[config.mk]
export PLATFORM = ihp-sg13g2
export DESIGN_NAME = banner_scroll_ctrl
export DESIGN_NICKNAME = d
export VERILOG_FILES = /design/src/rtl/banner_scroll_ctrl.sv
export SDC_FILE = /design/constraint.sdc
export NUM_CORES = 1
export LEC_CHECK = 0
export BUFFER_PORTS_ARGS = -buffer_cell sg13g2_buf_2
export CELL_PAD_IN_SITES_DETAIL_PLACEMENT = 1
export CELL_PAD_IN_SITES_GLOBAL_PLACEMENT = 1
export CORE_AREA = 22 22 150 153
export CTS_CLUSTER_DIAMETER = 30
export DETAILED_ROUTE_END_ITERATION = 7
export DIE_AREA = 0 0 172 175
export HOLD_SLACK_MARGIN = 0.1
export PLACE_DENSITY = 0.85
export SETUP_SLACK_MARGIN = 0.15
export SKIP_CTS_REPAIR_TIMING = 1
export SLEW_MARGIN = 25
export SYNTH_ARGS = -nofsm -noshare
export SYNTH_HDL_FRONTEND = slang
export SYNTH_SLANG_ARGS = --single-unit
[constraint.sdc]
create_clock -name clk -period 1.26 [get_ports clk]
set_input_delay 0.252 -clock clk [delete_from_list [all_inputs] [get_ports clk]]
set_output_delay 0.252 -clock clk [all_outputs]
set_load 0.01 [all_outputs]
[src/rtl/banner_scroll_ctrl.sv]
`timescale 1ns/1ps
`default_nettype none
// ============================================================================
//  Module      : banner_scroll_ctrl
//  Description : Reads a window of consecutive rows out of a banner ROM once
//                per display frame and streams them to the LED-matrix row
//                writer over valid/ready. The window start advances by one
//                row every SCROLL_FRAMES frames and wraps at ROWS.
//  Revision    : 1.0 - initial release
// ============================================================================
module banner_scroll_ctrl #(
    parameter int ROWS          = 129,
    parameter int WIDTH         = 57,
    parameter int WINDOW        = 16,
    parameter int SCROLL_FRAMES = 4
) (
    input  logic                                             clk,
    input  logic                                             rst_n,
    input  logic                                             enable,
    input  logic                                             frame_tick,
    output logic [7:0]                                       rom_address,
    input  logic [WIDTH-1:0]                                 rom_data,
    output logic [WIDTH-1:0]                                 out_data,
    output logic [((WINDOW > 1) ? $clog2(WINDOW) : 1)-1:0]   out_row,
    output logic                                             out_valid,
    input  logic                                             out_ready,
    output logic                                             out_last,
    output logic                                             busy,
    output logic [7:0]                                       scroll_offset,
    output logic                                             tick_overrun
);

    localparam int ROW_W = (WINDOW > 1) ? $clog2(WINDOW) : 1;
    localparam int CNT_W = (SCROLL_FRAMES > 1) ? $clog2(SCROLL_FRAMES) : 1;

    localparam logic [ROW_W-1:0] c_LAST_ROW   = ROW_W'(WINDOW - 1);
    localparam logic [CNT_W-1:0] c_LAST_FRAME = CNT_W'(SCROLL_FRAMES - 1);
    localparam logic [7:0]       c_LAST_ADDR  = 8'(ROWS - 1);

    localparam logic [2:0] c_IDLE      = 3'd0;
    localparam logic [2:0] c_WAIT_TICK = 3'd1;
    localparam logic [2:0] c_ISSUE     = 3'd2;
    localparam logic [2:0] c_FETCH     = 3'd3;
    localparam logic [2:0] c_SEND      = 3'd4;

    logic [2:0]       r_state;
    logic [7:0]       r_rom_address;
    logic [7:0]       r_row_addr;
    logic [7:0]       r_scroll_offset;
    logic [CNT_W-1:0] r_frame_cnt;
    logic [WIDTH-1:0] r_out_data;
    logic [ROW_W-1:0] r_out_row;
    logic             r_out_valid;
    logic             r_out_last;
    logic             r_tick_overrun;
    logic             w_busy;

    // Next ROM row with wrap from the last valid row back to row 0, so the
    // all-zero tail of the ROM is never addressed.
    function automatic logic [7:0] f_next(input logic [7:0] a);
        return (a == c_LAST_ADDR) ? 8'd0 : a + 8'd1;
    endfunction

    // A frame is in flight from the address issue until the last handshake.
    always_comb begin
        w_busy = (r_state == c_ISSUE) || (r_state == c_FETCH) || (r_state == c_SEND);
    end

    // Frame sequencer: issue address, capture ROM data, hold until accepted.
    always_ff @(posedge clk or negedge rst_n) begin
        if (!rst_n) begin
            r_state         <= c_IDLE;
            r_rom_address   <= 8'd0;
            r_row_addr      <= 8'd0;
            r_scroll_offset <= 8'd0;
            r_frame_cnt     <= '0;
            r_out_data      <= '0;
            r_out_row       <= '0;
            r_out_valid     <= 1'b0;
            r_out_last      <= 1'b0;
            r_tick_overrun  <= 1'b0;
        end else begin
            // A tick arriving mid-frame is dropped, not queued; flag it.
            r_tick_overrun <= frame_tick && w_busy;
            case (r_state)
                c_IDLE: begin
                    if (enable) r_state <= c_WAIT_TICK;
                end
                c_WAIT_TICK: begin
                    if (!enable) begin
                        r_state <= c_IDLE;
                    end else if (frame_tick) begin
                        r_rom_address <= r_scroll_offset;
                        r_row_addr    <= r_scroll_offset;
                        r_out_row     <= '0;
                        r_state       <= c_ISSUE;
                    end
                end
                c_ISSUE: begin
                    // ROM captures rom_address at the end of this cycle.
                    r_state <= c_FETCH;
                end
                c_FETCH: begin
                    r_out_data  <= rom_data;
                    r_out_valid <= 1'b1;
                    r_out_last  <= (r_out_row == c_LAST_ROW);
                    r_state     <= c_SEND;
                end
                c_SEND: begin
                    if (r_out_valid && out_ready) begin
                        r_out_valid <= 1'b0;
                        if (!r_out_last) begin
                            r_row_addr    <= f_next(r_row_addr);
                            r_rom_address <= f_next(r_row_addr);
                            r_out_row     <= r_out_row + ROW_W'(1);
                            r_state       <= c_ISSUE;
                        end else begin
                            if (r_frame_cnt == c_LAST_FRAME) begin
                                r_frame_cnt     <= '0;
                                r_scroll_offset <= f_next(r_scroll_offset);
                            end else begin
                                r_frame_cnt <= r_frame_cnt + CNT_W'(1);
                            end
                            r_state <= enable ? c_WAIT_TICK : c_IDLE;
                        end
                    end
                end
                default: begin
                    r_state <= c_IDLE;
                end
            endcase
        end
    end

    assign rom_address   = r_rom_address;
    assign out_data      = r_out_data;
    assign out_row       = r_out_row;
    assign out_valid     = r_out_valid;
    assign out_last      = r_out_last;
    assign busy          = w_busy;
    assign scroll_offset = r_scroll_offset;
    assign tick_overrun  = r_tick_overrun;

endmodule
`default_nettype wire
# Word level (Yosys, flattened, before mapping)
# Index checks and enable logic that the tools add are counted.
[op_classes]
addsub = 4
n_mul = 0
div = 0
order_cmp = 0
n_eq_ne = 14
shift = 0
n_mux = 22
n_bitwise = 0
n_reduce_logical = 12
[ops]
columns = ["op", "count"]
rows = [
  ["8-bit two-way mux", 6],
  ["8-bit by 1-bit adder with 8-bit output (second input constant)", 2],
  ["8-bit equality test (second input constant)", 2],
  ["4-bit two-way mux", 4],
  ["8-bit case mux with 2 select lines", 1],
  ["3-bit case mux with 5 select lines", 1],
  ["3-bit two-way mux", 4],
  ["2-bit inequality test (second input constant)", 4],
  ["4-bit case mux with 2 select lines", 1],
  ["3-bit by 2-bit equality test with 1-bit output (second input constant)", 2],
  ["3-bit AND reduction", 2],
  ["5-bit AND reduction", 1],
  ["4-bit by 1-bit adder with 4-bit output (second input constant)", 1],
  ["4-bit equality test (second input constant)", 1],
  ["2-bit two-way mux", 2],
  ["4-bit AND reduction", 1],
  ["2-bit nonzero test", 2],
  ["3-bit by 1-bit equality test with 1-bit output (second input constant)", 1],
  ["3-bit equality test (second input constant)", 1],
  ["3-bit zero test", 1],
  ["3-bit inequality test (second input constant)", 1],
  ["2-bit by 1-bit adder with 2-bit output (second input constant)", 1],
  ["2-bit equality test (second input constant)", 1],
  ["1-bit logical AND", 2],
  ["other kinds (5)", 7],
]
[word_totals]
ff_bits = 85
latchBits = 0
mem_bits_rw = 0
romBits = 0
inputBits = 62
wordCells = 61
mem_count = 0

# Depth between registers and ports, before layout
# Gate-level depths: netlist of the first run.
[logic_depth]
word_depth = 5
depth_mapped = 6
mapped_depth_nobuf = 5

# Worst setup path before layout of the first run
# OpenSTA, ideal clock, no wires.
[synth_timing]
kind = "register -> register"
start = "register r_row_addr[0]"
end = "register r_row_addr[7]"
setup_ns = 0.128
t_arrival_ns = 0.936
required_ns = 1.132
slack_ns = 0.196
path_stages_with_launch = 7
n_path_buf = 1
synth_period_minus_slack_ns = 1.064
cell_sequence = "dfrbpq_1 > and3_1 > buf_2 > and4_1 > and4_1 > a21oi_1 > o21ai_1"
[synth_between]
elab_chain_len = 5
[synth_rtl]
columns = ["element", "line_no", "text"]
rows = [
  ["start: declaration", "48", "logic [7:0] r_row_addr;"],
  ["start signal: assignment", "94", "r_row_addr <= r_scroll_offset;"],
  ["start signal: assignment", "113", "r_row_addr <= f_next(r_row_addr);"],
  ["8-bit by 1-bit adder with 8-bit output / 8-bit equality test (equally long branches)", "61", "return (a == c_LAST_ADDR) ? 8'd0 : a + 8'd1;"],
  ["8-bit two-way mux *", "61", ""],
  ["8-bit two-way mux *", "112", "if (!r_out_last) begin"],
  ["8-bit two-way mux *", "110", "if (r_out_valid && out_ready) begin"],
  ["8-bit case mux with 2 select lines *", "85", "case (r_state)"],
]
# Mark *: on every way between the ends. The rest lies on a longest branch, timed or not. The select of a mux whose other input is x is not followed.
# A chain may end at the register's enable or synchronous reset.

# Worst setup path in the final report of the first run
[layout_timing]
start = "register r_state[0]"
end = "register r_out_data[55] (netlist: out_data[55])"
[layout_between]
elab_chain_len = 1
[layout_rtl]
columns = ["element", "line_no", "text"]
rows = [
  ["start: declaration", "46", "logic [2:0] r_state;"],
  ["start signal: assignment", "72", "r_state <= c_IDLE;"],
  ["start signal: assignment", "87", "if (enable) r_state <= c_WAIT_TICK;"],
  ["start signal: assignment", "91", "r_state <= c_IDLE;"],
  ["3-bit by 2-bit equality test with 1-bit output", "85", ""],
  ["end signal: assignment", "104", "r_out_data <= rom_data;"],
  ["end: declaration", "51", "logic [WIDTH-1:0] r_out_data;"],
]
# No other way between the ends.

==> flow_summary.yaml, run 1 <==
worst_setup_path:
  crit_required_ns: 1.48
  endpoint_kind: "register"
  critical_path_arrival_ns: 1.34
  startpoint_type: "register"
  crit_fanout: 7
  worstSetupPathType: "reg2reg"
yosys:
  syn_nets: 339
  synth.avg_cell_area_um2: 23.5
  synth-xor-area-share_pct: 2.01
  ys_types: 29
  yosys_warnings: 1
  yosys.area_share.simple_pct: 8.77
  synth_comb_area_leader: "multiplexers"
  syn_area_um2: 6520
  ys_ff_latch: 85
  seq_area_frac_synth_pct: 63.9
  synth_compound_area_share_pct: 5.98
  syn_inst: 277
  synth_mux_area_share_pct: 16.5
power_and_ir_drop:
  p_per_area_nw_per_um2: 1100
  ir_drop_mv: 11.2
  power_mw: 10.5
  leakage_nw: 455
sta:
  finalSetupTns_ns: 0
  final.period_utilization_pct: 88.9
  slew_viol_final: 0
  drv_fanout: 1
  fin_crit_ns: 1.12
  fin_skew_ns: 0.00281
  max_slew.worst_pin.slew_ns: 0.245
  fmax_mhz: 893
  rsz0062_at_grt: "yes"
  whs_ns: 0.116
  max_slew_margin_pct: 90.2
  setup_viol: 0
  finalHoldViolations: 0
run:
  cap_violations: 0
clock_network:
  cts_root_buf: "buf_4"
  clk_latency_ns: 0.34
  cts_max_level: 4
  clk_path_buf_depth: 2
  cts_buffers: 17
  cts_tree: "built"
  cts.sinks: 85
  clkTransAtPathRegs_ns: 0.04
floorplan:
  core_um2: 16400
  fp.dieArea_um2: 30100
  io-pin-count: 143
  row_count: 34
  taps: 0
  initial_utilization_pct: 39.7
  dieHeight_um: 175
  die-width_um: 172
routing:
  wl_per_cell_um: 36.2
  num_vias: 3160
  ant_nets: 0
  route.metal4.wl_um: 240
  first_iter_violations: 163
  routed_wl_um: 19700
  drc: 0
  drt_first_pass_iters: 4
  avgViaCountPerCell: 5.81
  route.metal3.wl_um: 8840
  wirelength_metal2_um: 10600
status:
  status: "finished, violations left"
  violations: "fanout limit"
final_layout:
  nets: 597
  mostFrequentLayoutCells: "149 x buf_2, 80 x dfrbpq_1, 58 x mux2_1"
  area_growth_pct: 46.9
  drive_gt1_share_pct: 36.4
  num_antenna_cells: 0
  mostFrequentLayoutCell: "buf_2"
  final_cells: 544
global_routing:
  grt_pass1_vias: 3115
  grt_usage_pct: 7.38
  grt_start_max_net_pins: 17
  overflow: 0
  grt_pass1_wl_um: 24100
  grt_antenna_before_repair: 0
placed_design:
  gp_congestion: 0.568
  dp.cells: 446
  numPortBuffers: 142
  dp_hpwl_um: 13300
min_path:
  hold_class: "in2reg"
==> registers in the layout (all words and copies together), names as in the netlist <==
name,cells
out_data,57
out_last,1
out_row,4
out_valid,1
r_frame_cnt,2
r_row_addr,8
r_state,3
scroll_offset,8
tick_overrun,1
==> cell usage after synthesis <==
library cell / n / area [um^2]
nor2_1: 3 / 21.8
buf_2: 5 / 45.4
dfrbpq_1: 85 / 4160
nor2_2: 2 / 21.8
and4_1: 2 / 29.0
mux2_1: 58 / 1050
xnor2_1: 9 / 131
nor4_2: 1 / 21.8
a22oi_1: 5 / 54.2
a21o_1: 1 / 12.7
o21ai_1: 21 / 191
or2_1: 2 / 18.1
nor4_1: 3 / 32.7
and3_1: 2 / 25.4
nand3_1: 10 / 90.7
a221oi_1: 1 / 14.5
buf_8: 2 / 47.2
nor3_2: 1 / 16.3
nor3_1: 2 / 18.1
mux2_2: 1 / 20.0
nand2b_1: 1 / 9.07
nand4_1: 7 / 76.2
and2_1: 2 / 18.1
buf_1: 4 / 29.0
nand3b_1: 1 / 12.7
a21oi_1: 13 / 118
nand2_1: 19 / 138
inv_1: 12 / 65.3
or2_2: 2 / 21.8
==> power breakdown <==
group	switching, mW	internal (mW)
clock	0.755	0.985
sequential	0.544	5.19
combinational	1.45	1.62
==> metrics by stage <==
| step | instance area, um^2 | worst slack, ns | utilization (%) |
|---|---|---|---|
| 2_1_floorplan | 6520 | 0.196 | - |
| 3_3_place_gp | 8030 | 0.0866 | 48.9 |
| 6_report | 9570 | 0.140 | 58.3 |
| 5_1_grt | 9570 | 0.0954 | 58.3 |
| 3_5_place_dp | 8030 | -0.00338 | 48.9 |
| 4_1_cts | 8480 | -0.168 | 51.7 |
==> final timing paths <==
kind | startpoint | endpoint | cells past startpoint | slack [ns]
min reg2reg | r_frame_cnt[0] | r_frame_cnt[0] | 1 | 0.30
max reg2reg | r_state[0] | out_data[55] | 6 | 0.14
max in group asynchronous | rst_n | out_data[36] | 3 | 0.64
min | rom_data[53] | out_data[53] | 2 | 0.12
min in group asynchronous | rst_n | out_data[47] | 1 | 0.19
max | r_state[0] | out_data[55] | 6 | 0.14
==> layout make-up <==
type / instances / area, um^2
fill: 1005 / 6840
sequential: 85 / 4170
timing repair buffer: 250 / 2670
multi-input combinational: 169 / 2200
clock buffer: 17 / 392
inverter: 12 / 67.1
clock inverter: 11 / 59.9
==> layer usage <==
metal / up-vias / share of wire, % / GRT usage (%)
Metal1: 1586 / - / -
Metal2: 1534 / 54 / 17.4
Metal3: 40 / 45 / 12.6
Metal4: 0 / 1.2 / 0
Metal5: - / 0 / 0
==> worst max-delay path, stage by stage (launching register included) <==
cell and delay, ns:
dfrbpq_2 0.21, buf_1 0.09, nand3_1 0.14, buf_8 0.13, buf_1 0.15, buf_4 0.14, mux2_1 0.15
==> kinds of logic after synthesis <==
logic type	after synthesis
multiplexers	59
AND/OR/NAND/NOR	60
flip-flops	85
buffers and inverters	23
XOR/XNOR	9
AO/OA/AOI/OAI	41
Note: power is estimated with default switching activity, not from simulation.
==> run 2: changes to the inputs <==
- BUFFER_PORTS_ARGS: -buffer_cell sg13g2_buf_2 -> -buffer_cell sg13g2_buf_4
==> flow_summary.yaml, run 2 (same netlist as run 1, synthesis figures left out) <==
status:
  status: "finished, violations left"
  violations: "fanout limit"
power_and_ir_drop:
  leakage_nw: 429
  p_per_area_nw_per_um2: 1070
  power_mw: 11.1
  ir_drop_mv: 15.6
worst_setup_path:
  slowest_delay_ns: 0.21
  reg2reg_to: "r_row_addr[3]"
  cp_cell_sequence: "buf_1 -> nand2_2 -> nand2_1 -> buf_4"
  critical_path_arrival_ns: 0.91
  startpoint_type: "register"
  worstSetupPathType: "reg2out"
  crit_required_ns: 1.01
  r2r_start: "r_state[1]"
  crit_fanout: 4
  path_delay_family: "buffers and inverters"
  slowest_stage: "dfrbpq_1"
  regToRegSetupSlack_ns: 0.20
  reg2reg_depth: 6
  endpoint_kind: "output port"
  crit_buf_inv: 2
min_path:
  min-delay-start: "rom_data[9]"
  min_to: "out_data[9]"
  hold_class: "in2reg"
  min_delay_path_depth: 2
routing:
  routed_wl_um: 19800
  drt_first_pass_iters: 4
  ant_nets: 0
  first_iter_violations: 119
  drc: 0
  avgViaCountPerCell: 5.84
  num_vias: 3170
  wl_per_cell_um: 36.5
placed_design:
  dp_hpwl_um: 13500
  numPortBuffers: 142
  dpl_cell_area_um2: 8820
  pre_cts_slack_ns: 0.0173
  gp_congestion: 0.567
  dp.cells: 444
floorplan:
  io-pin-count: 143
  die-width_um: 172
  row_count: 34
  taps: 0
  initial_utilization_pct: 39.7
  fp.dieArea_um2: 30100
  core_um2: 16400
  dieHeight_um: 175
final_layout:
  fill_cells: 949
  final_cells: 543
  fin_util_pct: 62.8
  area_growth_pct: 58.2
  nets: 596
  num_antenna_cells: 0
  design_area_um2: 10300
  multi_input_area_um2: 2180
  seq_area_um2: 4180
  largest_reg_flops: 57
  mostFrequentLayoutCell: "buf_4"
  drive_gt1_share_pct: 36.6
  mostFrequentLayoutCells: "149 x buf_4, 78 x dfrbpq_1, 58 x mux2_1"
sta:
  finalSetupTns_ns: 0
  drv_fanout: 1
  setup_ws_ns: 0.0937
  fin_skew_ns: 0.00297
  max_slew_margin_pct: 90.1
  whs_ns: 0.120
  fmax_mhz: 857
  setup_viol: 0
  fin_crit_ns: 1.17
  max_slew.worst_pin.slew_ns: 0.248
  rsz0062_at_grt: "yes"
  finalHoldViolations: 0
  slew_viol_final: 0
  final.period_utilization_pct: 92.6
global_routing:
  grt_start_max_net_pins: 17
  overflow: 0
  grt_pass1_wl_um: 24100
  grt_antenna_before_repair: 0
  grt_pass1_vias: 3055
  grt_usage_pct: 7.40
clock_network:
  clk_path_buf_depth: 2
  cts_root_buf: "buf_4"
  clkTransAtPathRegs_ns: 0.04
  cts_tree: "built"
  clk_latency_ns: 0.33
  cts.sinks: 85
  cts_max_level: 4
  cts_buffers: 17
run:
  cap_violations: 0
## run 2: cell types whose count changed in the layout (fill, tap and decap cells not counted), sizes merged
| cell | before | now |
|---|---|---|
| dlygate4sd3 | 52 | 51 |
## run 2: layer usage
layer   global-route usage, %  vias to the layer above  wire length (um)
Metal4                      0                        0               205
Metal3                   12.5                       43              9460
Metal1                      -                     1581                 -
Metal2                   17.5                     1546             10200
Metal5                      0                        -                 0
## run 2: cell type report
| cell class | count | area share (%) |
|---|---|---|
| timing repair buffer | 249 | 33.3 |
| inverter | 12 | 0.651 |
| multi-input combinational | 169 | 21.2 |
| sequential | 85 | 40.5 |
| clock buffer | 17 | 3.80 |
| clock inverter | 11 | 0.581 |
## run 2: how the worst max path moves through the flow
stage / startpoint / to / cells after the start
detailed placement: out_ready / scroll_offset[2] / 6
global route: r_state[2] / busy / 4
floorplan: r_row_addr[0] / r_row_addr[7] / 6
global placement: out_ready / scroll_offset[2] / 6
finish: r_state[2] / busy / 4
CTS: r_state[0] / busy / 4
## run 2: power breakdown
group / internal [mW] / switching (mW)
clock network: 0.984 / 0.753
registers: 5.20 / 0.585
logic: 2.10 / 1.44
